This design was run with modified .lib files in place of the original ASAP7 PDK's. Gate delays, capacitances and power were changed (see the excerpt below), so these are not the results of the original ASAP7. The PDK's .lef, .gds and wire RC files are unchanged.

$ cat src/rtl/bmp_pkg.sv
// bmp_pkg: BMP header layout, format constants and file-length helpers shared by upload and download sides
package bmp_pkg;
  localparam int BMP_BPP = 32;
  localparam int DIB_LEN = 40;
  localparam int OFS_SIG = 0;
  localparam int OFS_FSIZE = 2;
  localparam int OFS_RSVD = 6;
  localparam int OFS_DATA = 10;
  localparam int OFS_DIB = 14;
  localparam int OFS_W = 18;
  localparam int OFS_H = 22;
  localparam int OFS_PLANES = 26;
  localparam int OFS_BPP = 28;
  localparam int OFS_END = 30;
  typedef enum logic [2:0] {IDLE, HDR, FETCH, WAIT, READY, PAST} upl_state_t;
  function automatic logic [31:0] bmp_file_len(input logic [31:0] hdr_len, input logic [31:0] w, input logic [31:0] h);
    return hdr_len + w * h * 32'(BMP_BPP / 8);
  endfunction
  function automatic logic [7:0] le_byte(input logic [31:0] v, input logic [1:0] k);
    return 8'(v >> {k, 3'b000});
  endfunction
endpackage

$ cat src/rtl/bmp_hdr_rom.sv
// bmp_hdr_rom: combinational BMP/DIB header byte generator for a 32-bpp bottom-up image
module bmp_hdr_rom
  import bmp_pkg::*;
#(
  parameter int HDR_LEN = 54
) (
  input  logic [31:0] index,
  input  logic [31:0] width,
  input  logic [31:0] height,
  output logic [7:0]  data
);
  logic [31:0] file_len;
  assign file_len = bmp_file_len(32'(HDR_LEN), width, height);
  // each field is a little-endian slice selected by the byte index
  always_comb
    data = index == 32'(OFS_SIG)     ? 8'h42 :
           index == 32'(OFS_SIG + 1) ? 8'h4D :
           index <  32'(OFS_RSVD)    ? le_byte(file_len, 2'(index - 32'(OFS_FSIZE))) :
           index <  32'(OFS_DATA)    ? 8'h00 :
           index <  32'(OFS_DIB)     ? le_byte(32'(HDR_LEN), 2'(index - 32'(OFS_DATA))) :
           index <  32'(OFS_W)       ? le_byte(32'(DIB_LEN), 2'(index - 32'(OFS_DIB))) :
           index <  32'(OFS_H)       ? le_byte(width, 2'(index - 32'(OFS_W))) :
           index <  32'(OFS_PLANES)  ? le_byte(height, 2'(index - 32'(OFS_H))) :
           index == 32'(OFS_PLANES)  ? 8'd1 :
           index == 32'(OFS_BPP)     ? 8'(BMP_BPP) :
           8'h00;
endmodule

$ cat src/rtl/bmp_upload.sv
// bmp_upload: serves the SDRAM frame buffer as a 32-bpp BMP file to data_io, one byte at a time
module bmp_upload
  import bmp_pkg::*;
#(
  parameter int WIDTH   = 640,
  parameter int HEIGHT  = 312,
  parameter int HDR_LEN = 54,
  parameter int SD_BASE = 0
) (
  input  logic        clk_sys,
  input  logic        reset,
  input  logic        ioctl_upload,
  input  logic [24:0] ioctl_addr,
  input  logic        ioctl_wr,
  output logic [7:0]  ioctl_din,
  output logic        port_req,
  input  logic        port_ack,
  output logic [22:0] port_a,
  output logic [1:0]  port_ds,
  output logic        port_we,
  input  logic [15:0] port_q,
  output logic        upl_busy
);
  localparam logic [31:0] FILE_LEN = bmp_file_len(32'(HDR_LEN), 32'(WIDTH), 32'(HEIGHT));
  upl_state_t state, nxt;
  logic        upl_q, in_hdr, past, hit, acked;
  logic [15:0] word;
  logic [7:0]  hdr_byte, hdr_din;
  logic [31:0] a;
  logic [23:0] p;
  assign a       = 32'(ioctl_addr);
  assign p       = 24'(32'(SD_BASE) + a - 32'(HDR_LEN));
  assign in_hdr  = a < 32'(HDR_LEN);
  assign past    = a >= FILE_LEN;
  assign nxt     = in_hdr ? HDR : past ? PAST : FETCH;
  assign hit     = nxt == FETCH && p[23:1] == port_a;
  assign acked   = port_ack == port_req;
  assign hdr_din = in_hdr ? hdr_byte : 8'h00;
  assign port_we = 1'b0;
  assign port_ds = 2'b11;
  bmp_hdr_rom #(.HDR_LEN(HDR_LEN)) u_hdr (
    .index (a),
    .width (32'(WIDTH)),
    .height(32'(HEIGHT)),
    .data  (hdr_byte)
  );
  // upload FSM: the current address is always the newest one, so re-evaluating it after an ack covers strobes seen mid-fetch
  always_ff @(posedge clk_sys) begin
    if (reset) begin
      state     <= IDLE;
      ioctl_din <= 8'h00;
      port_req  <= port_ack;
      port_a    <= '0;
      upl_busy  <= 1'b0;
      word      <= '0;
      upl_q     <= 1'b0;
    end else begin
      upl_q <= ioctl_upload;
      if (!ioctl_upload) begin
        state     <= IDLE;
        upl_busy  <= 1'b0;
        ioctl_din <= hdr_din;
      end else begin
        case (state)
          IDLE: begin
            ioctl_din <= hdr_din;
            if (!upl_q) state <= nxt;
          end
          HDR: begin
            ioctl_din <= hdr_din;
            if (ioctl_wr && !in_hdr) state <= nxt;
          end
          FETCH:
            if (nxt != FETCH) state <= nxt;
            else if (acked) begin
              port_a   <= p[23:1];
              port_req <= ~port_req;
              upl_busy <= 1'b1;
              state    <= WAIT;
            end
          WAIT:
            if (acked) begin
              word      <= port_q;
              ioctl_din <= past ? 8'h00 : p[0] ? port_q[15:8] : port_q[7:0];
              upl_busy  <= 1'b0;
              state     <= hit ? READY : nxt;
            end
          READY: begin
            ioctl_din <= past ? 8'h00 : p[0] ? word[15:8] : word[7:0];
            if (ioctl_wr && !hit) state <= nxt;
          end
          default: ioctl_din <= hdr_din;
        endcase
      end
    end
  end
endmodule
$ cat config.mk
export PLATFORM = asap7
export DESIGN_NAME = bmp_upload
export DESIGN_NICKNAME = d
export VERILOG_FILES = /design/src/rtl/bmp_pkg.sv /design/src/rtl/bmp_hdr_rom.sv /design/src/rtl/bmp_upload.sv
export SDC_FILE = /design/constraint.sdc
export NUM_CORES = 1
export LEC_CHECK = 0
export ABC_AREA = 1
export BUFFER_PORTS_ARGS = -buffer_cell BUFx2_ASAP7_75t_R
export CORE_MARGIN = 3
export CORE_UTILIZATION = 55
export CORNER = TC
export CTS_BUF_LIST = BUFx8_ASAP7_75t_R BUFx16f_ASAP7_75t_R
export CTS_CLUSTER_SIZE = 10
export DETAILED_ROUTE_END_ITERATION = 8
export GPL_ROUTABILITY_DRIVEN = 0
export PLACE_DENSITY = 0.86
export SYNTH_ARGS = -nofsm -noshare
export SYNTH_HDL_FRONTEND = slang
export SYNTH_SLANG_ARGS = --single-unit
export TC_NLDM_LIB_FILES = /design/modified/asap7sc7p5t_AO_RVT_TT_nldm_211120.lib /design/modified/asap7sc7p5t_INVBUF_RVT_TT_nldm_220122.lib /design/modified/asap7sc7p5t_OA_RVT_TT_nldm_211120.lib /design/modified/asap7sc7p5t_SIMPLE_RVT_TT_nldm_211120.lib /design/modified/asap7sc7p5t_SEQ_RVT_TT_nldm_220123.lib
$ cat constraint.sdc
# times in ps, capacitances in fF
create_clock -name clk_sys -period 600 [get_ports clk_sys]
set_clock_uncertainty 20 [all_clocks]
set_input_delay 180 -clock clk_sys [delete_from_list [all_inputs] [get_ports clk_sys]]
set_output_delay 180 -clock clk_sys [all_outputs]
set_load 2 [all_outputs]
$ cat asap7_excerpts/config.mk
# Excerpt of asap7/config.mk
# The design's config.mk overrides what is set with ?=.
export DONT_USE_CELLS          = *x1p*_ASAP7* *xp*_ASAP7*
export DONT_USE_CELLS          += SDF* ICG*
export PLACE_DENSITY ?= 0.60
export MIN_ROUTING_LAYER       ?= M2
export MIN_CLK_ROUTING_LAYER   ?= M4
export MAX_ROUTING_LAYER       ?= M7
$ cat asap7_excerpts/tech.lef
# Excerpt of asap7/lef/asap7_tech_1x_201209.lef
LAYER M2
  TYPE ROUTING ;
  DIRECTION HORIZONTAL ;
  WIDTH 0.018 ;
  PITCH 0.045 0.036 ;
END M2
LAYER M3
  TYPE ROUTING ;
  DIRECTION VERTICAL ;
  PITCH 0.036 ;
  WIDTH 0.018 ;
END M3
LAYER M4
  TYPE ROUTING ;
  DIRECTION HORIZONTAL ;
  PITCH 0.048 ;
  WIDTH 0.024 ;
END M4
LAYER M5
  TYPE ROUTING ;
  DIRECTION VERTICAL ;
  PITCH 0.048 ;
  WIDTH 0.024 ;
END M5
LAYER M6
  TYPE ROUTING ;
  DIRECTION HORIZONTAL ;
  PITCH 0.064 ;
  WIDTH 0.032 ;
END M6
LAYER M7
  TYPE ROUTING ;
  DIRECTION VERTICAL ;
  PITCH 0.064 ;
  WIDTH 0.032 ;
  TYPE ROUTING ;
  DIRECTION VERTICAL ;
END M7
# Excerpt of asap7/lef/asap7sc7p5t_28_R_1x_220121a.lef
SITE asap7sc7p5t
  CLASS CORE ;
  SIZE 0.054 BY 0.270 ;
END asap7sc7p5t
$ cat asap7_excerpts/setRC.tcl
# Excerpt of asap7/setRC.tcl
# Resistance in kohm and capacitance in fF, per um of wire. Final timing uses extracted values instead.
set_layer_rc -layer M2 -resistance 4.62311E-02 -capacitance 1.84542E-01
set_layer_rc -layer M3 -resistance 3.63251E-02 -capacitance 1.53955E-01
set_layer_rc -layer M4 -resistance 2.03083E-02 -capacitance 1.89434E-01
set_layer_rc -layer M5 -resistance 1.93005E-02 -capacitance 1.71593E-01
set_layer_rc -layer M6 -resistance 1.18619E-02 -capacitance 1.76146E-01
set_layer_rc -layer M7 -resistance 1.25311E-02 -capacitance 1.47030E-01
set_wire_rc -signal -resistance 3.23151E-02 -capacitance 1.73323E-01
set_wire_rc -clock -resistance 5.13971E-02 -capacitance 1.44549E-01
$ cat asap7_excerpts/modified/cells.lib
/* modified .lib (not the original values) */
/* An excerpt, not the whole library; the values are the modified ones that the flow read. It holds,
   for a selection of cell families, the type with the most total area after synthesis of the first
   run. Some cells of the worst setup path after layout of the first run are included. Some of that
   path's arcs have their delay table, with only the index points near the path's slews and loads.
   Further tables are examples, with their first few index points only. All files have the units and
   conditions of the first. Other cells, attributes and tables are omitted. */
/* /design/modified/asap7sc7p5t_AO_RVT_TT_nldm_211120.lib (modified) */
library (asap7sc7p5t_AO_RVT_TT_nldm_211120) {
  delay_model : table_lookup;
  capacitive_load_unit (1,ff);
  leakage_power_unit : "1pW";
  time_unit : "1ps";
  voltage_unit : "1V";
  nom_voltage : 0.7;
  lu_table_template (delay_template_7x7_x1) {
    variable_1 : input_net_transition;
    variable_2 : total_output_net_capacitance;
  }
  power_lut_template (power_template_7x7_x1) {
    variable_1 : input_transition_time;
    variable_2 : total_output_net_capacitance;
  }
  cell (AO21x1_ASAP7_75t_R) {
    area : 0.08748;
    leakage_power () {
      value : 82.5064;
    }
    pin (Y) {
      direction : output;
      function : "(A1 * A2) + (B)";
      timing () {
        related_pin : "A1";
        timing_sense : positive_unate;
        timing_type : combinational;
        cell_rise (delay_template_7x7_x1) {
          index_1 ("5, 10, 20");
          index_2 ("0.72, 1.44");
          values ( \
            "26.9256, 32.2104", \
            "28.7147, 33.997", \
            "32.0011, 37.289" \
          );
        }
      }
      internal_power () {
        related_pin : "B";
        when : "(!A1 * !A2)";
        rise_power (power_template_7x7_x1) {
          index_1 ("5, 10");
          index_2 ("0.72, 1.44");
          values ( \
            "0.104104, 0.10828", \
            "0.0998194, 0.103759" \
          );
        }
      }
    }
    pin (A1) {
      direction : input;
      capacitance : 0.4337;
    }
    pin (A2) {
      direction : input;
      capacitance : 0.444616;
    }
    pin (B) {
      direction : input;
      capacitance : 0.445175;
    }
  }
}
/* /design/modified/asap7sc7p5t_INVBUF_RVT_TT_nldm_220122.lib (modified) */
library (asap7sc7p5t_INVBUF_RVT_TT_nldm_211120) {
  lu_table_template (delay_template_7x7_x1) {
    variable_1 : input_net_transition;
    variable_2 : total_output_net_capacitance;
  }
  cell (BUFx2_ASAP7_75t_R) {
    area : 0.0729;
    leakage_power () {
      value : 180.082;
    }
    pin (Y) {
      direction : output;
      function : "A";
      timing () {
        related_pin : "A";
        timing_sense : positive_unate;
        timing_type : combinational;
        cell_rise (delay_template_7x7_x1) {
          index_1 ("5, 10");
          index_2 ("1.44, 2.88");
          values ( \
            "17.1391, 20.4947", \
            "18.9382, 22.2233" \
          );
        }
      }
    }
    pin (A) {
      direction : input;
      capacitance : 0.55565;
    }
  }
  cell (INVx1_ASAP7_75t_R) {
    area : 0.04374;
    leakage_power () {
      value : 70.5991;
    }
    pin (Y) {
      direction : output;
      function : "!A";
      timing () {
        related_pin : "A";
        timing_sense : negative_unate;
        timing_type : combinational;
        cell_rise (delay_template_7x7_x1) {
          index_1 ("5, 10");
          index_2 ("0.72, 1.44");
          values ( \
            "6.69994, 9.54601", \
            "8.43838, 11.2674" \
          );
        }
      }
    }
    pin (A) {
      direction : input;
      capacitance : 0.446348;
    }
  }
}
/* /design/modified/asap7sc7p5t_OA_RVT_TT_nldm_211120.lib (modified) */
library (asap7sc7p5t_OA_RVT_TT_nldm_211120) {
  lu_table_template (delay_template_7x7_x1) {
    variable_1 : input_net_transition;
    variable_2 : total_output_net_capacitance;
  }
  cell (OA211x2_ASAP7_75t_R) {
    area : 0.11664;
    leakage_power () {
      value : 117.25;
    }
    pin (Y) {
      direction : output;
      function : "(A1 * B * C) + (A2 * B * C)";
      timing () {
        related_pin : "A1";
        timing_sense : positive_unate;
        timing_type : combinational;
        cell_rise (delay_template_7x7_x1) {
          index_1 ("5, 10");
          index_2 ("1.44, 2.88");
          values ( \
            "35.6874, 41.3669", \
            "37.5988, 43.2854" \
          );
        }
      }
    }
    pin (A1) {
      direction : input;
      capacitance : 0.341664;
    }
    pin (A2) {
      direction : input;
      capacitance : 0.361836;
    }
    pin (B) {
      direction : input;
      capacitance : 0.275668;
    }
    pin (C) {
      direction : input;
      capacitance : 0.283118;
    }
  }
}
/* /design/modified/asap7sc7p5t_SIMPLE_RVT_TT_nldm_211120.lib (modified) */
library (asap7sc7p5t_SIMPLE_RVT_TT_nldm_211120) {
  lu_table_template (delay_template_7x7_x1) {
    variable_1 : input_net_transition;
    variable_2 : total_output_net_capacitance;
  }
  power_lut_template (power_template_7x7_x1) {
    variable_1 : input_transition_time;
    variable_2 : total_output_net_capacitance;
  }
  cell (AND2x4_ASAP7_75t_R) {
    area : 0.1458;
    pin (Y) {
      direction : output;
      function : "(A * B)";
      timing () {
        related_pin : "B";
        timing_sense : positive_unate;
        timing_type : combinational;
        cell_fall (delay_template_7x7_x1) {
          index_1 ("5, 10, 20");
          index_2 ("2.88, 5.76, 11.52");
          values ( \
            "21.43, 24.9774, 31.1448", \
            "23.3451, 26.9316, 33.0889", \
            "27.5948, 31.1736, 37.159" \
          );
        }
      }
    }
    pin (A) {
      direction : input;
      capacitance : 0.756887;
    }
    pin (B) {
      direction : input;
      capacitance : 0.729949;
    }
  }
  cell (AND3x1_ASAP7_75t_R) {
    area : 0.08748;
    leakage_power () {
      value : 84.6384;
    }
    pin (Y) {
      direction : output;
      function : "(A * B * C)";
    }
    pin (A) {
      direction : input;
      capacitance : 0.436419;
    }
    pin (B) {
      direction : input;
      capacitance : 0.409231;
    }
    pin (C) {
      direction : input;
      capacitance : 0.408695;
    }
  }
  cell (NAND2x1_ASAP7_75t_R) {
    area : 0.08748;
    leakage_power () {
      value : 73.9008;
    }
    pin (Y) {
      direction : output;
      function : "(!A) + (!B)";
      timing () {
        related_pin : "B";
        timing_sense : negative_unate;
        timing_type : combinational;
        cell_fall (delay_template_7x7_x1) {
          index_1 ("10, 20, 40, 80, 160");
          index_2 ("0.72, 1.44, 2.88, 5.76");
          values ( \
            "8.06229, 10.1718, 14.2704, 22.4724", \
            "10.1136, 12.9777, 17.5682, 25.7257", \
            "12.7747, 16.7302, 22.9354, 32.4272", \
            "15.8213, 21.174, 29.7202, 42.6206", \
            "19.0775, 26.3544, 38.0805, 55.7449" \
          );
        }
      }
      internal_power () {
        related_pin : "B";
        rise_power (power_template_7x7_x1) {
          index_1 ("5, 10, 20");
          index_2 ("0.72, 1.44");
          values ( \
            "0.139604, 0.145158", \
            "0.134112, 0.138463", \
            "0.128679, 0.13199" \
          );
        }
      }
    }
    pin (A) {
      direction : input;
      capacitance : 0.802048;
    }
    pin (B) {
      direction : input;
      capacitance : 0.802168;
    }
  }
  cell (NAND2x2_ASAP7_75t_R) {
    area : 0.1458;
    pin (Y) {
      direction : output;
      function : "(!A) + (!B)";
      timing () {
        related_pin : "B";
        timing_sense : negative_unate;
        timing_type : combinational;
        cell_rise (delay_template_7x7_x1) {
          index_1 ("10, 20, 40");
          index_2 ("1.44, 2.88, 5.76");
          values ( \
            "10.1921, 13.2122, 19.0302", \
            "13.3163, 16.7501, 22.5734", \
            "17.8054, 22.4199, 29.7813" \
          );
        }
        cell_fall (delay_template_7x7_x1) {
          index_1 ("40, 80");
          index_2 ("1.44, 2.88");
          values ( \
            "12.9114, 16.8956", \
            "16.0256, 21.3476" \
          );
        }
      }
    }
    pin (A) {
      direction : input;
      capacitance : 1.55686;
    }
    pin (B) {
      direction : input;
      capacitance : 1.65201;
    }
  }
  cell (NOR2x1_ASAP7_75t_R) {
    area : 0.08748;
    leakage_power () {
      value : 86.1659;
    }
    pin (Y) {
      direction : output;
      function : "(!A * !B)";
      timing () {
        related_pin : "A";
        timing_sense : negative_unate;
        timing_type : combinational;
        cell_fall (delay_template_7x7_x1) {
          index_1 ("20, 40");
          index_2 ("2.88, 5.76");
          values ( \
            "25.9826, 37.4096", \
            "34.2393, 46.0972" \
          );
        }
      }
      timing () {
        related_pin : "B";
        timing_sense : negative_unate;
        timing_type : combinational;
        cell_fall (delay_template_7x7_x1) {
          index_1 ("10, 20, 40");
          index_2 ("0.72, 1.44, 2.88, 5.76");
          values ( \
            "11.0543, 14.0809, 20.0627, 31.45", \
            "14.2522, 18.0976, 24.2377, 35.7448", \
            "18.6395, 23.8808, 31.9692, 44.4004" \
          );
        }
      }
    }
    pin (A) {
      direction : input;
      capacitance : 0.771047;
    }
    pin (B) {
      direction : input;
      capacitance : 0.783229;
    }
  }
  cell (OR3x1_ASAP7_75t_R) {
    area : 0.08748;
    leakage_power () {
      value : 137.313;
    }
    pin (Y) {
      direction : output;
      function : "(A) + (B) + (C)";
      timing () {
        related_pin : "A";
        timing_sense : positive_unate;
        timing_type : combinational;
        cell_rise (delay_template_7x7_x1) {
          index_1 ("5, 10, 20");
          index_2 ("0.72, 1.44");
          values ( \
            "19.1588, 23.5656", \
            "21.5718, 25.9703", \
            "25.7118, 30.1209" \
          );
        }
      }
    }
    pin (A) {
      direction : input;
      capacitance : 0.526443;
    }
    pin (B) {
      direction : input;
      capacitance : 0.492225;
    }
    pin (C) {
      direction : input;
      capacitance : 0.49248;
    }
  }
  cell (TIEHIx1_ASAP7_75t_R) {
    area : 0.04374;
    leakage_power () {
      value : 0.68393;
    }
    pin (H) {
      direction : output;
      function : "1";
    }
  }
  cell (XOR2x1_ASAP7_75t_R) {
    area : 0.17496;
    leakage_power () {
      value : 155.488;
    }
    pin (Y) {
      direction : output;
      function : "(A * !B) + (!A * B)";
      timing () {
        related_pin : "A";
        timing_sense : positive_unate;
        timing_type : combinational;
        when : "!B";
        cell_rise (delay_template_7x7_x1) {
          index_1 ("5, 10");
          index_2 ("0.72, 1.44");
          values ( \
            "25.9561, 30.7169", \
            "28.5381, 33.2055" \
          );
        }
      }
    }
    pin (A) {
      direction : input;
      capacitance : 1.0633;
    }
    pin (B) {
      direction : input;
      capacitance : 1.06581;
    }
  }
}
/* /design/modified/asap7sc7p5t_SEQ_RVT_TT_nldm_220123.lib (modified) */
library (asap7sc7p5t_SEQ_RVT_TT_nldm_220123) {
  lu_table_template (delay_template_7x7) {
    variable_1 : input_net_transition;
    variable_2 : total_output_net_capacitance;
  }
  power_lut_template (passive_power_template_7x1) {
    variable_1 : input_transition_time;
  }
  cell (DFFHQNx1_ASAP7_75t_R) {
    area : 0.2916;
    leakage_power () {
      value : 333.119;
    }
    pin (QN) {
      direction : output;
      function : "IQN";
      timing () {
        related_pin : "CLK";
        timing_sense : non_unate;
        timing_type : rising_edge;
        cell_rise (delay_template_7x7) {
          index_1 ("5, 10");
          index_2 ("0.72, 1.44");
          values ( \
            "59.5447, 65.7333", \
            "61.7364, 67.9319" \
          );
        }
      }
    }
    pin (CLK) {
      direction : input;
      capacitance : 0.479483;
      internal_power () {
        when : "(!D * !QN)";
        fall_power (passive_power_template_7x1) {
          index_1 ("5, 10");
          values ( \
            "0.573837, 0.570405" \
          );
        }
      }
    }
    pin (D) {
      direction : input;
      capacitance : 0.56441;
    }
    ff (IQN,IQNN) {
      clocked_on : "CLK";
      next_state : "!D";
    }
  }
}
The following results are with the modified .lib, not the original.
# Word level (Yosys, flattened, before mapping)
# Index checks and enable logic that the tools add are counted.
dict set report word_totals {
  reg_bits 53
  in_bits 46
  wordCells 106
}
dict set report op_classes {
  add_sub_neg 6
  magnitude_cmp 8
  eq_ne 21
  n_shift 5
  mux 37
  bitwise 3
  reduce_logical 19
}
# operator count
set ops {}
lappend ops {{8-bit 2-to-1 mux} 16}
lappend ops {{25-bit by 5-bit < comparator with 1-bit output (second input constant)} 3}
lappend ops {{25-bit by 5-bit equality test with 1-bit output (second input constant)} 2}
lappend ops {{25-bit by 4-bit < comparator with 1-bit output (second input constant)} 2}
lappend ops {{32-bit zero test} 1}
lappend ops {{3-bit 2-to-1 mux} 9}
lappend ops {{25-bit by 1-bit equality test with 1-bit output (second input constant)} 1}
lappend ops {{25-bit by 20-bit greater-or-equal comparator with 1-bit output (second input constant)} 1}
lappend ops {{25-bit by 3-bit < comparator with 1-bit output (second input constant)} 1}
lappend ops {{25-bit by 6-bit < comparator with 1-bit output (second input constant)} 1}
lappend ops {{8-bit case mux with 3 select lines} 1}
lappend ops {{24-bit by 6-bit subtractor with 24-bit output (second input constant)} 1}
lappend ops {{23-bit equality test} 1}
lappend ops {{20-bit by 5-bit right shift with 8-bit output (first input constant)} 1}
lappend ops {{2-bit != test (second input constant)} 8}
lappend ops {{6-bit by 5-bit right shift with 8-bit output (first input constant)} 2}
lappend ops {{3-bit case mux with 5 select lines} 1}
lappend ops {{4-bit AND reduction} 3}
lappend ops {{10-bit by 5-bit right shift with 8-bit output (first input constant)} 1}
lappend ops {{2-bit subtractor (second input constant)} 5}
lappend ops {{3-bit by 2-bit equality test with 1-bit output (second input constant)} 3}
lappend ops {{9-bit by 5-bit right shift with 8-bit output (first input constant)} 1}
lappend ops {{1-bit 2-to-1 mux} 8}
lappend ops {{2-bit nonzero test} 4}
lappend ops {{16 further kinds} 22}

# Longest topological paths before layout
# Gate-level depths: netlist of the first run.
dict set report depth {
  word_depth 14
  ltp_mapped 23
  ltp_nobuf 21
}

# By module
# From an unflattened synthesis of the first run, not the netlist that was laid out.
dict set report unflattened {
  cells_unflattened 3360
  hier_area_um2 320.264
}
# module n_inst cells_each area_each_um2 seq_area_each_um2
set modules_own_cells {}
lappend modules_own_cells {bmp_hdr_rom 1 2757 255.719 0.000}
lappend modules_own_cells {bmp_upload 1 603 64.546 15.455}

# Least setup slack after synthesis of the first run
# Ideal clock, no wire load.
dict set report synth_timing {
  path_kind {input-to-reg}
  startpoint {input port ioctl_addr[1]}
  endpoint {register state[0]}
  setup_ps 25.5
  arrival_ps 500.0
  required_ps 554.5
  slack_ps 54.5
  path_stages 19
  path_buffers 2
  path_cell_list {BUFx6f > NAND2x2 > NAND2x2 > NAND2x2 > BUFx12f > NAND2x2 > NAND2x1 > NAND2x1 > XOR2x1 > NAND2x1 > NOR2x1 > NAND2x1 > NOR2x2 > NAND2x1 > NAND2x1 > NAND2x2 > NAND2x2 > AND2x4 > NOR2x2}
}
dict set report synth_via {
  elab_chain_cells 9
  word_cells_on_any_way 24
  classes_between {1 x add/sub; 2 x order compare; 6 x eq/ne; 9 x mux; 6 x reduce/logical}
}
# item line_no
set synth_rtl {}
lappend synth_rtl {{from (decl)} bmp_upload.sv:13} ;# input logic [24:0] ioctl_addr,
lappend synth_rtl {{25-bit by 20-bit greater-or-equal comparator with 1-bit output} bmp_upload.sv:34} ;# assign past = a >= FILE_LEN;
lappend synth_rtl {{3-bit 2-to-1 mux (2 in a row)} bmp_upload.sv:35} ;# assign nxt = in_hdr ? HDR : past ? PAST : FETCH;
lappend synth_rtl {{3-bit by 2-bit equality test with 1-bit output} bmp_upload.sv:36} ;# assign hit = nxt == FETCH && p[23:1] == port_a;
lappend synth_rtl {{1-bit logical AND} bmp_upload.sv:36}
lappend synth_rtl {{1-bit zero test} bmp_upload.sv:90} ;# if (ioctl_wr && !hit) state <= nxt;
lappend synth_rtl {{1-bit logical AND} bmp_upload.sv:90}
lappend synth_rtl {{2-bit != test (no source line)} n/a}
lappend synth_rtl {{6-bit AND reduction (no source line)} n/a}
lappend synth_rtl {{to (signal assigned)} bmp_upload.sv:74} ;# if (nxt != FETCH) state <= nxt;
lappend synth_rtl {{to (signal assigned)} bmp_upload.sv:86} ;# state <= hit ? READY : nxt;
lappend synth_rtl {{to (signal assigned)} bmp_upload.sv:90}
lappend synth_rtl {{to (decl)} bmp_upload.sv:25} ;# upl_state_t state, nxt;
# Several ways; a longest one is shown, not always the timed one. The select of a mux whose other input is x is not followed.
# A chain may end at the register's enable or synchronous reset.

# Worst setup path after layout of the first run
dict set report layout_timing {
  startpoint {input port ioctl_addr[6]}
  endpoint {register state[0]}
}
# The elaborated chain is that of the path after synthesis.

# The excerpt's cells in the synthesized netlist of the first run
# cell count total_area_um2
set synth_cells_by_type {}
lappend synth_cells_by_type {DFFHQNx1 53 15.455}
lappend synth_cells_by_type {NAND2x1 150 13.122}
lappend synth_cells_by_type {AO21x1 65 5.686}
lappend synth_cells_by_type {INVx1 128 5.599}
lappend synth_cells_by_type {NOR2x1 42 3.674}
lappend synth_cells_by_type {BUFx2 44 3.208}
lappend synth_cells_by_type {OA211x2 20 2.333}
lappend synth_cells_by_type {NAND2x2 13 1.895}
lappend synth_cells_by_type {AND3x1 16 1.400}
lappend synth_cells_by_type {OR3x1 9 0.787}
lappend synth_cells_by_type {XOR2x1 2 0.350}
lappend synth_cells_by_type {AND2x4 2 0.292}
lappend synth_cells_by_type {TIEHIx1 1 0.044}
lappend synth_cells_by_type {{types not in the excerpt (21)} 121 15.703}
lappend synth_cells_by_type {{all cells} 666 69.547}

# Worst setup path after layout of the first run, arc by arc
# With extracted wires. A load is pins plus wire; the timer also models wire resistance, so a delay can differ from the table's value at that load.
dict set report layout_path_start {
  path_kind {input-to-reg}
  port_arrival_ps 180.0
}
# cell pins edge_in_out wire_delay_in_ps in_slew_ps output_load_fF arc_delay_ps t_out_ps
set layout_arcs {}
lappend layout_arcs {BUFx2 {A to Y} {rise to rise} 0.1 0.2 2.50 17.8 197.9}
lappend layout_arcs {NOR2x1 {B to Y} {rise to fall} 0.2 15.3 4.85 29.7 227.8}
lappend layout_arcs {NAND2x1 {A to Y} {fall to rise} 0.7 48.7 1.59 27.8 256.3}
lappend layout_arcs {NOR2x1 {A to Y} {rise to fall} 0.2 28.9 4.22 34.9 291.4}
lappend layout_arcs {NAND3x1 {A to Y} {fall to rise} 0.2 45.4 3.38 34.3 326.0}
lappend layout_arcs {NAND2x1 {B to Y} {rise to fall} 0.4 42.5 3.27 24.5 350.9}
lappend layout_arcs {NAND2x2 {B to Y} {fall to rise} 0.4 30.7 1.88 16.9 368.2}
lappend layout_arcs {NAND2x1 {B to Y} {rise to fall} 0.1 17.8 1.00 10.7 379.0}
lappend layout_arcs {NAND2x1 {B to Y} {fall to rise} 0.1 13.2 0.84 11.6 390.7}
lappend layout_arcs {NOR2x1 {B to Y} {rise to fall} 0.1 15.6 1.27 15.4 406.2}
lappend layout_arcs {NAND3x1 {C to Y} {fall to rise} 0.2 21.2 1.61 23.5 429.9}
lappend layout_arcs {NOR2x2 {B to Y} {rise to fall} 0.1 27.3 3.50 21.5 451.5}
lappend layout_arcs {NAND2x1 {B to Y} {fall to rise} 0.7 23.9 1.00 15.4 467.7}
lappend layout_arcs {NAND2x1 {B to Y} {rise to fall} 0.1 16.5 1.69 12.7 480.5}
lappend layout_arcs {NAND2x2 {B to Y} {fall to rise} 0.1 15.6 5.19 19.6 500.2}
lappend layout_arcs {NAND2x2 {B to Y} {rise to fall} 0.6 40.4 2.68 16.3 517.1}
lappend layout_arcs {AND2x4 {B to Y} {fall to fall} 0.1 19.0 1.61 25.6 542.8}
lappend layout_arcs {NOR2x2 {B to Y} {fall to rise} 0.1 11.5 0.61 10.4 553.3}
dict set report layout_path_end {
  arrival_ps 553.3
  required_ps 617.0
  slack_ps 63.7
}

The following results are with the modified .lib, not the original.
==> results of run 1 <==
## routing by layer
layer  vias up  wire, µm  track usage  part of all wire
M7           -         0            0                 0
M6           0         0            0                 0
M5           0       100       0.0265             0.067
M4          54       184       0.0304              0.12
M3         283       718        0.121              0.48
M2        2681       493        0.118              0.33
M1        2127         -            -                 -
## Yosys cell counts (all sizes together), types with 8 or more instances
cell and number:
AO21 65, OR3 9, AND2 17, NAND2 163
OA211 20, AO32 8, NAND3 45, OAI21 17
INV 137, BUF 48, NOR2 47, AND3 17
DFFHQN 53
## metrics by stage
step | area, µm² | setup WS [ps]
5_1_grt | 75.9 | 50.2
3_5_place_dp | 74.3 | 6.88
2_1_floorplan | 69.6 | 54.5
4_1_cts | 75.9 | 64.8
6_report | 75.9 | 63.7
3_3_place_gp | 74.3 | 13.2
## worst max-delay path: cells and delay by family
| family | cells | cell delay, ps |
|---|---|---|
| buf+inv | 1 | 18 |
| simple gates | 17 | 351 |
## how the worst min path moves through the flow
stage / from / end / slack (ps) / depth (start not counted)
2_1_floorplan: port_a[4] / port_a[4] / 49 / 1
3_3_place_gp: port_a[4] / port_a[4] / 51 / 1
3_5_place_dp: port_a[4] / port_a[4] / 55 / 1
4_1_cts: port_a[4] / port_a[4] / 55 / 1
5_1_grt: port_a[4] / port_a[4] / 58 / 1
6_report: port_a[4] / port_a[4] / 55 / 1
## cells by family after synthesis
| family | share of synthesized area |
|---|---|
| flops | 0.222 |
| compound gates | 0.165 |
| xor+xnor | 0.0119 |
| simple gates | 0.456 |
| other cells | 0.00126 |
| buf+inv | 0.143 |
## final cells by class
class,count,area (µm²),share of cell area
flip-flops and latches,53,15.5,0.204
tie cells,3,0.131,0.00173
well taps,80,2.33,0.0308
clock buffers,6,1.20,0.0158
multi-input cells,426,44.0,0.580
repair buffers,84,6.21,0.0819
inverters,137,6.18,0.0815
clock inverters,1,0.321,0.00423
## registers in the layout, indices dropped and copies added, names as in the netlist
name / count
state: 3
ioctl_din: 8
word: 16
port_req: 1
upl_q: 1
upl_busy: 1
port_a: 23
## power breakdown
group          total (W)  internal (W)  leakage (nW)  switching [W]
registers       0.000107      0.000106          16.9     0.00000110
clock network  0.0000637     0.0000268          2.45      0.0000368
logic          0.0000446     0.0000162          48.8      0.0000284
==> run summary, run 1 <==
Synth Instances - 666
Hold slack - 55.2 ps
Hold WC Path Type - reg2reg
Yosys reg bits - 53
Vias per inst - 6.51
First-pass GRT wire length - 2380 µm
Final min period - 536 ps
Period utilization - 0.894
Avg Inst Size Synth - 0.104 µm²
Cell taking the most area after synthesis - DFFHQNx1
Most frequent cells in the layout - NAND2x1, INVx1, BUFx2
Mapped cell area - 69.5 µm²
Setup CP Type - in2reg
Die ar. - 297 µm²
Critical path endpoint - state[0]
R2R cell count - 15
Clk buf depth - 2
CP max FO - 5
Top cells by area, synth - DFFHQNx1, NAND2x1, NAND3x1, AO21x1, INVx1
Clk slew on worst S/H paths - 19 ps
Ys Warns - 1
Util after Layout - 0.628
Resized cells post-CTS - 0
Total clock sinks - 53
I/O pin count - 82
Top FF cell, synth - DFFHQNx1
Synth cell types - 34
CP Launch Type - input port
Fillers - 657
Pleak - 68.1 nW
Post-CTS setup buffer count - 0
Final Max Tran Viols - 0
Max-Cap Viols - 0
Crit path required time - 617 ps
Cell Count, Final, Fillers Out - 790
Worst r2r dst - state[1]
DRT iter0 DRCs - 171
Slew @ Worst Pin - 167 ps
DR vias - 5145
Vias in the first global route - 4896
R2r setup slk - 196 ps
Clk Tree Root Cell - BUFx8
Std cell rows - 40
Hold buffers post-CTS - 0
Final nets - 756
Endpoints failing setup - 0
IO buf count - 78
DP Wirelength - 1240 µm
CTS tree - built
Crit. End Element - register
Total core area - 121 µm²
Max stage delay on crit path - 35 ps
Die height - 17.2 µm
Die X - 17.2 µm
VDD IR-drop max - 2.67 mV
Tot Pwr - 0.000215 W
Crit path cell chain - BUFx2 > NOR2x1 > NAND2x1 > NOR2x1 > NAND3x1 > NAND2x1 > NAND2x2 > NAND2x1 > NAND2x1 > NOR2x1 > NAND3x1 > NOR2x2 > NAND2x1 > NAND2x1 > NAND2x2 > NAND2x2 > AND2x4 > NOR2x2
Cell mode on critical path - NAND2x1
Critical Path Source - ioctl_addr[6]
Placed cells - 783
Largest net degree at the start of global routing - 33
Initial Util - 0.576
Number of CTS-inserted buffers - 5
Final hold vios - 0
Setup repair after global routing missed its margin - no
WL final - 1500 µm
Post-DR wirelength/cell - 1.89 µm
Max Clock Freq - 1860 MHz
Most common cell after layout, fill and taps aside - NAND2x1
Clock latency on the worst-skew pair - 51 ps
Area delta synth->final - 9.08%
Total grt overflow - 0
Post-route DRC - 0
Slowest-stage cell, CP - NOR2x1
CP arrival - 553 ps
CTS H-tree lvls - 2
Share of cells above drive strength 1 - 0.232
Slew Limit Headroom - 0.478
N_diodes - 0
GRT Total Usage - 0.0608
Routed Antenna Nets - 0
First-pass detailed-route iteration total - 4
Setup Total Neg Slack - 0 ps
Ys async rst share - 0
Seq/Total Area, Yosys - 0.222
Power density over cell area - 2840 nW/µm²
Reg-to-reg startpoint - port_a[0]
Top cell type's share of synthesized area - 0.222
Status - finished clean
(Power assumes the default switching activity.)
==> inputs of run 2 (changes only) <==
Settings changed: RECOVER_POWER from default to 50.
The following results are with the modified .lib, not the original.
==> run summary, run 2 (synthesized netlist as in run 1, its figures left out) <==
First-pass detailed-route iteration total - 4 (unchanged)
Initial Util - 0.576 (unchanged)
Die height - 17.2 µm (unchanged)
Endpoints failing setup - 0 (unchanged)
Reg-to-reg startpoint - port_a[0]
Resized cells post-CTS - 0 (unchanged)
M2 WL - 493 µm (unchanged)
Pleak - 68.1 nW (about the same)
CP Buf/Inv Count - 1 (unchanged)
Final hold vios - 0 (unchanged)
Setup CP Type - in2reg
Period utilization - 0.894 (about the same)
Final Max Tran Viols - 0 (unchanged)
Max reg flops - 23 (unchanged)
CTS H-tree lvls - 2 (unchanged)
DP Wirelength - 1240 µm (unchanged)
CTS tree - built
Most frequent cells in the layout - NAND2x1, INVx1, BUFx2
Final min period - 536 ps (+0.000400 ps)
Vias in the first global route - 4896 (unchanged)
Vias per inst - 6.51 (unchanged)
Status - finished clean
Std cell rows - 40 (unchanged)
Slew Limit Headroom - 0.478 (unchanged)
M4 wire length - 184 µm (unchanged)
GRT Total Usage - 0.0608 (unchanged)
Crit. End Element - register
Post-DR wirelength/cell - 1.89 µm (unchanged)
Hold slack - 55.2 ps (unchanged)
CP arrival - 553 ps (about the same)
Share of cells above drive strength 1 - 0.231 (-0.00141)
Number of CTS-inserted buffers - 5 (unchanged)
Clk slew on worst S/H paths - 19 ps (about the same)
Clk buf depth - 2 (unchanged)
Hold buffers post-CTS - 0 (unchanged)
Slowest-stage cell, CP - NOR2x1
First-pass GRT wire length - 2380 µm (unchanged)
Largest net degree at the start of global routing - 33 (unchanged)
Fillers - 658 (+0.15%)
Slew @ Worst Pin - 167 ps (unchanged)
Total core area - 121 µm² (unchanged)
Total grt overflow - 0 (unchanged)
Top Registers - port_a (23), word (16), ioctl_din (8)
Total clock sinks - 53 (unchanged)
Crit-path leading delay family - simple AND/OR/NAND/NOR gates
DR vias - 5145 (unchanged)
Max-Cap Viols - 0 (unchanged)
Final nets - 756 (unchanged)
Die X - 17.2 µm (unchanged)
Power density over cell area - 2840 nW/µm² (about the same)
Max Clock Freq - 1860 MHz (unchanged)
I/O pin count - 82 (unchanged)
Die ar. - 297 µm² (unchanged)
N_diodes - 0 (unchanged)
Clock latency on the worst-skew pair - 51 ps (about the same)
Hold WC Path Type - reg2reg
Reg with most FFs - port_a
Crit path required time - 617 ps (about the same)
Routed Antenna Nets - 0 (unchanged)
Cell mode on critical path - NAND2x1
Post-CTS setup buffer count - 0 (unchanged)
IO buf count - 78 (unchanged)
Crit path cell chain - BUFx2 > NOR2x1 > NAND2x1 > NOR2x1 > NAND3x1 > NAND2x1 > NAND2x2 > NAND2x1 > NAND2x1 > NOR2x1 > NAND3x1 > NOR2x2 > NAND2x1 > NAND2x1 > NAND2x2 > NAND2x2 > AND2x4 > NOR2x2
VDD IR-drop max - 2.67 mV (about the same)
Tot Pwr - 0.000215 W (unchanged)
Max stage delay on crit path - 35 ps (about the same)
Setup repair after global routing missed its margin - no
Clk Tree Root Cell - BUFx8
M3 Wirelength - 718 µm (unchanged)
Post-route DRC - 0 (unchanged)
Most common cell after layout, fill and taps aside - NAND2x1
WL final - 1500 µm (unchanged)
Setup Total Neg Slack - 0 ps (unchanged)
Critical Path Source - ioctl_addr[6]
Min-delay src - port_a[4]
CP max FO - 5 (unchanged)
DRT iter0 DRCs - 171 (unchanged)
Area delta synth->final - 9.06% (about the same)
CP Launch Type - input port
==> run 2: cell types whose count changed in the layout (fill, tap and decap cells not counted) <==
cell / previous run / this run
INVx2: 7 / 6
INVx1: 128 / 129
==> run 2: path summary, 6_finish.rpt <==
kind,to,slack [ps],cells past startpoint
setup / recovery,state[0],64,18
hold / removal,port_a[4],55,1
setup reg to reg,state[1],196,15
hold reg to reg,port_a[4],55,1
==> run 2: final cells by class <==
| class | count | area, µm² | area share |
|---|---|---|---|
| clock buffer | 6 | 1.20 | 0.0158 |
| clock inverter | 1 | 0.321 | 0.00423 |
| inverter | 137 | 6.17 | 0.0813 |
| multi-input combinational | 426 | 44.0 | 0.581 |
| sequential | 53 | 15.5 | 0.204 |
| tap | 80 | 2.33 | 0.0308 |
| tie | 3 | 0.131 | 0.00173 |
| timing repair buffer | 84 | 6.21 | 0.0819 |
==> run 2: routing by layer <==
metal,vias up,GRT usage,share of wire
M1,2127,-,-
M2,2681,0.118,0.33
M3,283,0.121,0.48
M4,54,0.0304,0.12
M5,0,0.0265,0.067
M6,0,0,0
M7,-,0,0
==> run 2: per-stage QoR <==
stage	util	setup slack, ps	cells	instance area, µm²
global placement	0.616	13.2	783	74.3
global route	0.628	50.2	790	75.8
CTS	0.628	64.8	790	75.9
floorplan	-	54.5	667	69.6
detailed placement	0.616	6.88	783	74.3
finish	0.628	63.7	790	75.8
==> run 2: where the power goes <==
part / internal (W) / switching, W / total, W / leakage, nW
registers: 0.000106 / 0.00000110 / 0.000107 / 16.9
clock network: 0.0000268 / 0.0000368 / 0.0000637 / 2.45
logic: 0.0000162 / 0.0000284 / 0.0000446 / 48.7
==> inputs of run 3 (changes only) <==
Settings changed: PLACE_DENSITY 0.86 to 0.81, SYNTH_HIERARCHICAL from default to 1, SYNTH_MINIMUM_KEEP_SIZE from default to 0.
The following results are with the modified .lib, not the original.
==> run summary, run 3 <==
Post-route DRC - 0 (unchanged)
Clk Tree Root Cell - BUFx8
Total clock sinks - 53 (unchanged)
CTS H-tree lvls - 2 (unchanged)
CP Buf/Inv Count - 4 (+3)
Top Registers - port_a (23), word (16), ioctl_din (8)
Clk slew on worst S/H paths - 19 ps (about the same)
Max Clock Freq - 1640 MHz (-12%)
Area of the multi-input gates - 239 µm² (+440%)
GRT Total Usage - 0.0811 (+0.0203)
First-pass detailed-route iteration total - 4 (unchanged)
Max stage delay on crit path - 56 ps (+21 ps)
Avg Inst Size Synth - 0.0953 µm² (-8.7%)
Vias per inst - 5.90 (-9.5%)
Initial Util - 0.560 (-0.0164)
CP max FO - 2 (-3)
Status - finished with violations
Crit-path leading delay family - compound AO/OA/AOI/OAI gates
Cell taking the most area after synthesis - FAx1
Most numerous cell in the Yosys netlist - INVx1
First-pass GRT wire length - 9960 µm (+320%)
Slew @ Worst Pin - 150 ps (-17.3 ps)
Most used routing layer - M2
Die height - 30.1 µm (+75%)
Total grt overflow - 0 (unchanged)
Slowest-stage cell, CP - OR4x1
Final Max Tran Viols - 0 (unchanged)
Mapped cell area - 320 µm² (+360%)
Finished Cell Area - 336 µm² (+340%)
Endpoints failing setup - 3 (+3)
Crit path cell chain - BUFx6f > OR4x1 > NOR3x1 > INVx1 > NOR2x1 > AND3x4 > AND2x4 > OA21x2 > OA21x2 > AO21x1 > NAND2x1 > AO32x1 > AOI21x1 > INVx1 > OA21x2 > AO221x1 > INVx1
Final hold vios - 0 (unchanged)
Setup repair after global routing missed its margin - yes
CTS tree - built
M4 wire length - 594 µm (+220%)
Crit path required time - 615 ps (-2 ps)
Reg area - 15.5 µm² (unchanged)
Die ar. - 908 µm² (+210%)
Clk buf depth - 2 (unchanged)
Reg-to-reg startpoint - state[1]
Setup CP Type - in2reg
DP Wirelength - 5040 µm (+310%)
Seq/Total Area, Yosys - 0.0483 (-0.174)
Reg with most FFs - port_a
Synth cell types - 43 (+26%)
Number of CTS-inserted buffers - 5 (unchanged)
Period utilization - 1.02 (+0.124)
Final min period - 611 ps (+74.3 ps)
I/O pin count - 82 (unchanged)
Max-Cap Viols - 0 (unchanged)
Hold WC Path Type - reg2reg
IO buf count - 78 (unchanged)
Ys async rst share - 0 (unchanged)
Largest net degree at the start of global routing - 39 (+18%)
Hold slack - 68.1 ps (+12.8 ps)
Top FF cell, synth - DFFHQNx1
Critical Path Source - ioctl_addr[21]
Max reg flops - 23 (unchanged)
Placed cell areas - 334 µm² (+350%)
N_diodes - 0 (unchanged)
Most common cell after layout, fill and taps aside - INVx1
Die X - 30.1 µm (+75%)
M3 Wirelength - 3110 µm (+330%)
Failing checks - setup timing
Ys Warns - 33 (+32)
Std cell rows - 88 (+120%)
DRT iter0 DRCs - 322 (+88%)
Clock latency on the worst-skew pair - 52 ps (about the same)
Top cell type's share of synthesized area - 0.219 (-0.00361)
M2 Usage GRT - 0.190 (+0.0721)
Min-delay src - state[0]
Yosys reg bits - 53 (unchanged)
Final nets - 3933 (+420%)
Slew Limit Headroom - 0.532 (+0.0540)
Most frequent cells in the layout - INVx1, NAND2x1, FAx1
Synth Instances - 3360 (+400%)
DR vias - 21900 (+330%)
Area delta synth->final - 4.90%
Top cells by area, synth - FAx1, NAND2x1, INVx1, XOR2x2, DFFHQNx1
Fillers - 3033 (+360%)
M2 WL - 2150 µm (+340%)
Total core area - 572 µm² (+370%)
CP arrival - 626 ps (+72 ps)
Final worst slack - -10.6 ps (-74.3 ps)
Crit. End Element - register
WL final - 5940 µm (+300%)
M3 usage - 0.178 (+0.0577)
CP Launch Type - input port
Share of cells above drive strength 1 - 0.141 (-0.0899)
Vias in the first global route - 21600 (+340%)
M4 usage - 0.0103 (-0.0201)
Post-DR wirelength/cell - 1.60 µm (-16%)
Top post-synthesis cells by count - INVx1, NAND2x1, FAx1
Routed Antenna Nets - 0 (unchanged)
==> run 3: cell count changes after synthesis, sizes merged, moves of 14 or more <==
cell,previous run,this run
INV,137,1216
FA,0,343
XOR2,4,155
AO221,0,25
OA21,3,23
NOR2,47,148
BUF,48,164
AO32,8,22
XNOR2,1,31
AND2,17,35
NAND3,45,94
NAND2,163,805
AO22,0,18
OAI21,17,37
==> run 3: path summary, 6_finish.rpt <==
path	end	slack [ps]	depth (start not counted)
max	ioctl_din[5]	-11	17
min	state[0]	68	3
max reg2reg	ioctl_din[6]	207	8
min reg2reg	state[0]	68	3
==> run 3: cell type report <==
cell class | instances | share of cell area
tie cells | 188 | 0.0245
clock buffers | 5 | 0.00260
multi-input cells | 1925 | 0.713
inverters | 1216 | 0.159
flip-flops and latches | 53 | 0.0460
clock inverters | 3 | 0.000825
repair buffers | 155 | 0.0390
well taps | 176 | 0.0153
==> run 3: worst reg2reg max path, delay by kind of cell (launching register included) <==
family / cells / stage delay, ps
compound gates: 3 / 124
simple gates: 2 / 94
flops: 1 / 84
buf+inv: 3 / 57
==> run 3: repair_timing <==
item	CTS	global route
setup endpoints to repair	5	7
hold buffers	0	0
pin swaps	10	14
gates resized for setup	11	4
setup buffers	3	0
==> run 3: cells by family (layout without fill, tap and decap cells) <==
kind of cell | after synthesis | after routing | share of synthesized area
compound gates | 248 | 248 | 0.0866
xor+xnor | 186 | 186 | 0.0933
fa+ha+maj | 347 | 347 | 0.220
buf+inv | 1380 | 1379 | 0.205
flops | 53 | 53 | 0.0483
other cells | 2 | 188 | 0.000273
simple gates | 1144 | 1144 | 0.347
==> run 3: stage by stage <==
stage / utilization / TNS (ps) / instances / worst slack, ps
4_1_cts: 0.587 / -14.0 / 3721 / -8.72
3_3_place_gp: 0.584 / -444 / 3710 / -71.9
6_report: 0.587 / -23.5 / 3721 / -10.6
5_1_grt: 0.587 / -95.1 / 3721 / -22.2
2_1_floorplan: - / -63.9 / 3546 / -35.7
3_5_place_dp: 0.584 / -480 / 3710 / -74.8
==> run 3: per-layer routing <==
metal,up-vias,part of all wire
M1,8747,-
M2,12000,0.36
M3,1154,0.52
M4,67,0.10
M5,0,0.015
M6,0,0
M7,-,0
Power of run 3 is not shown: default switching activity piles up to over one toggle a cycle in this logic, so the estimate is an artifact.
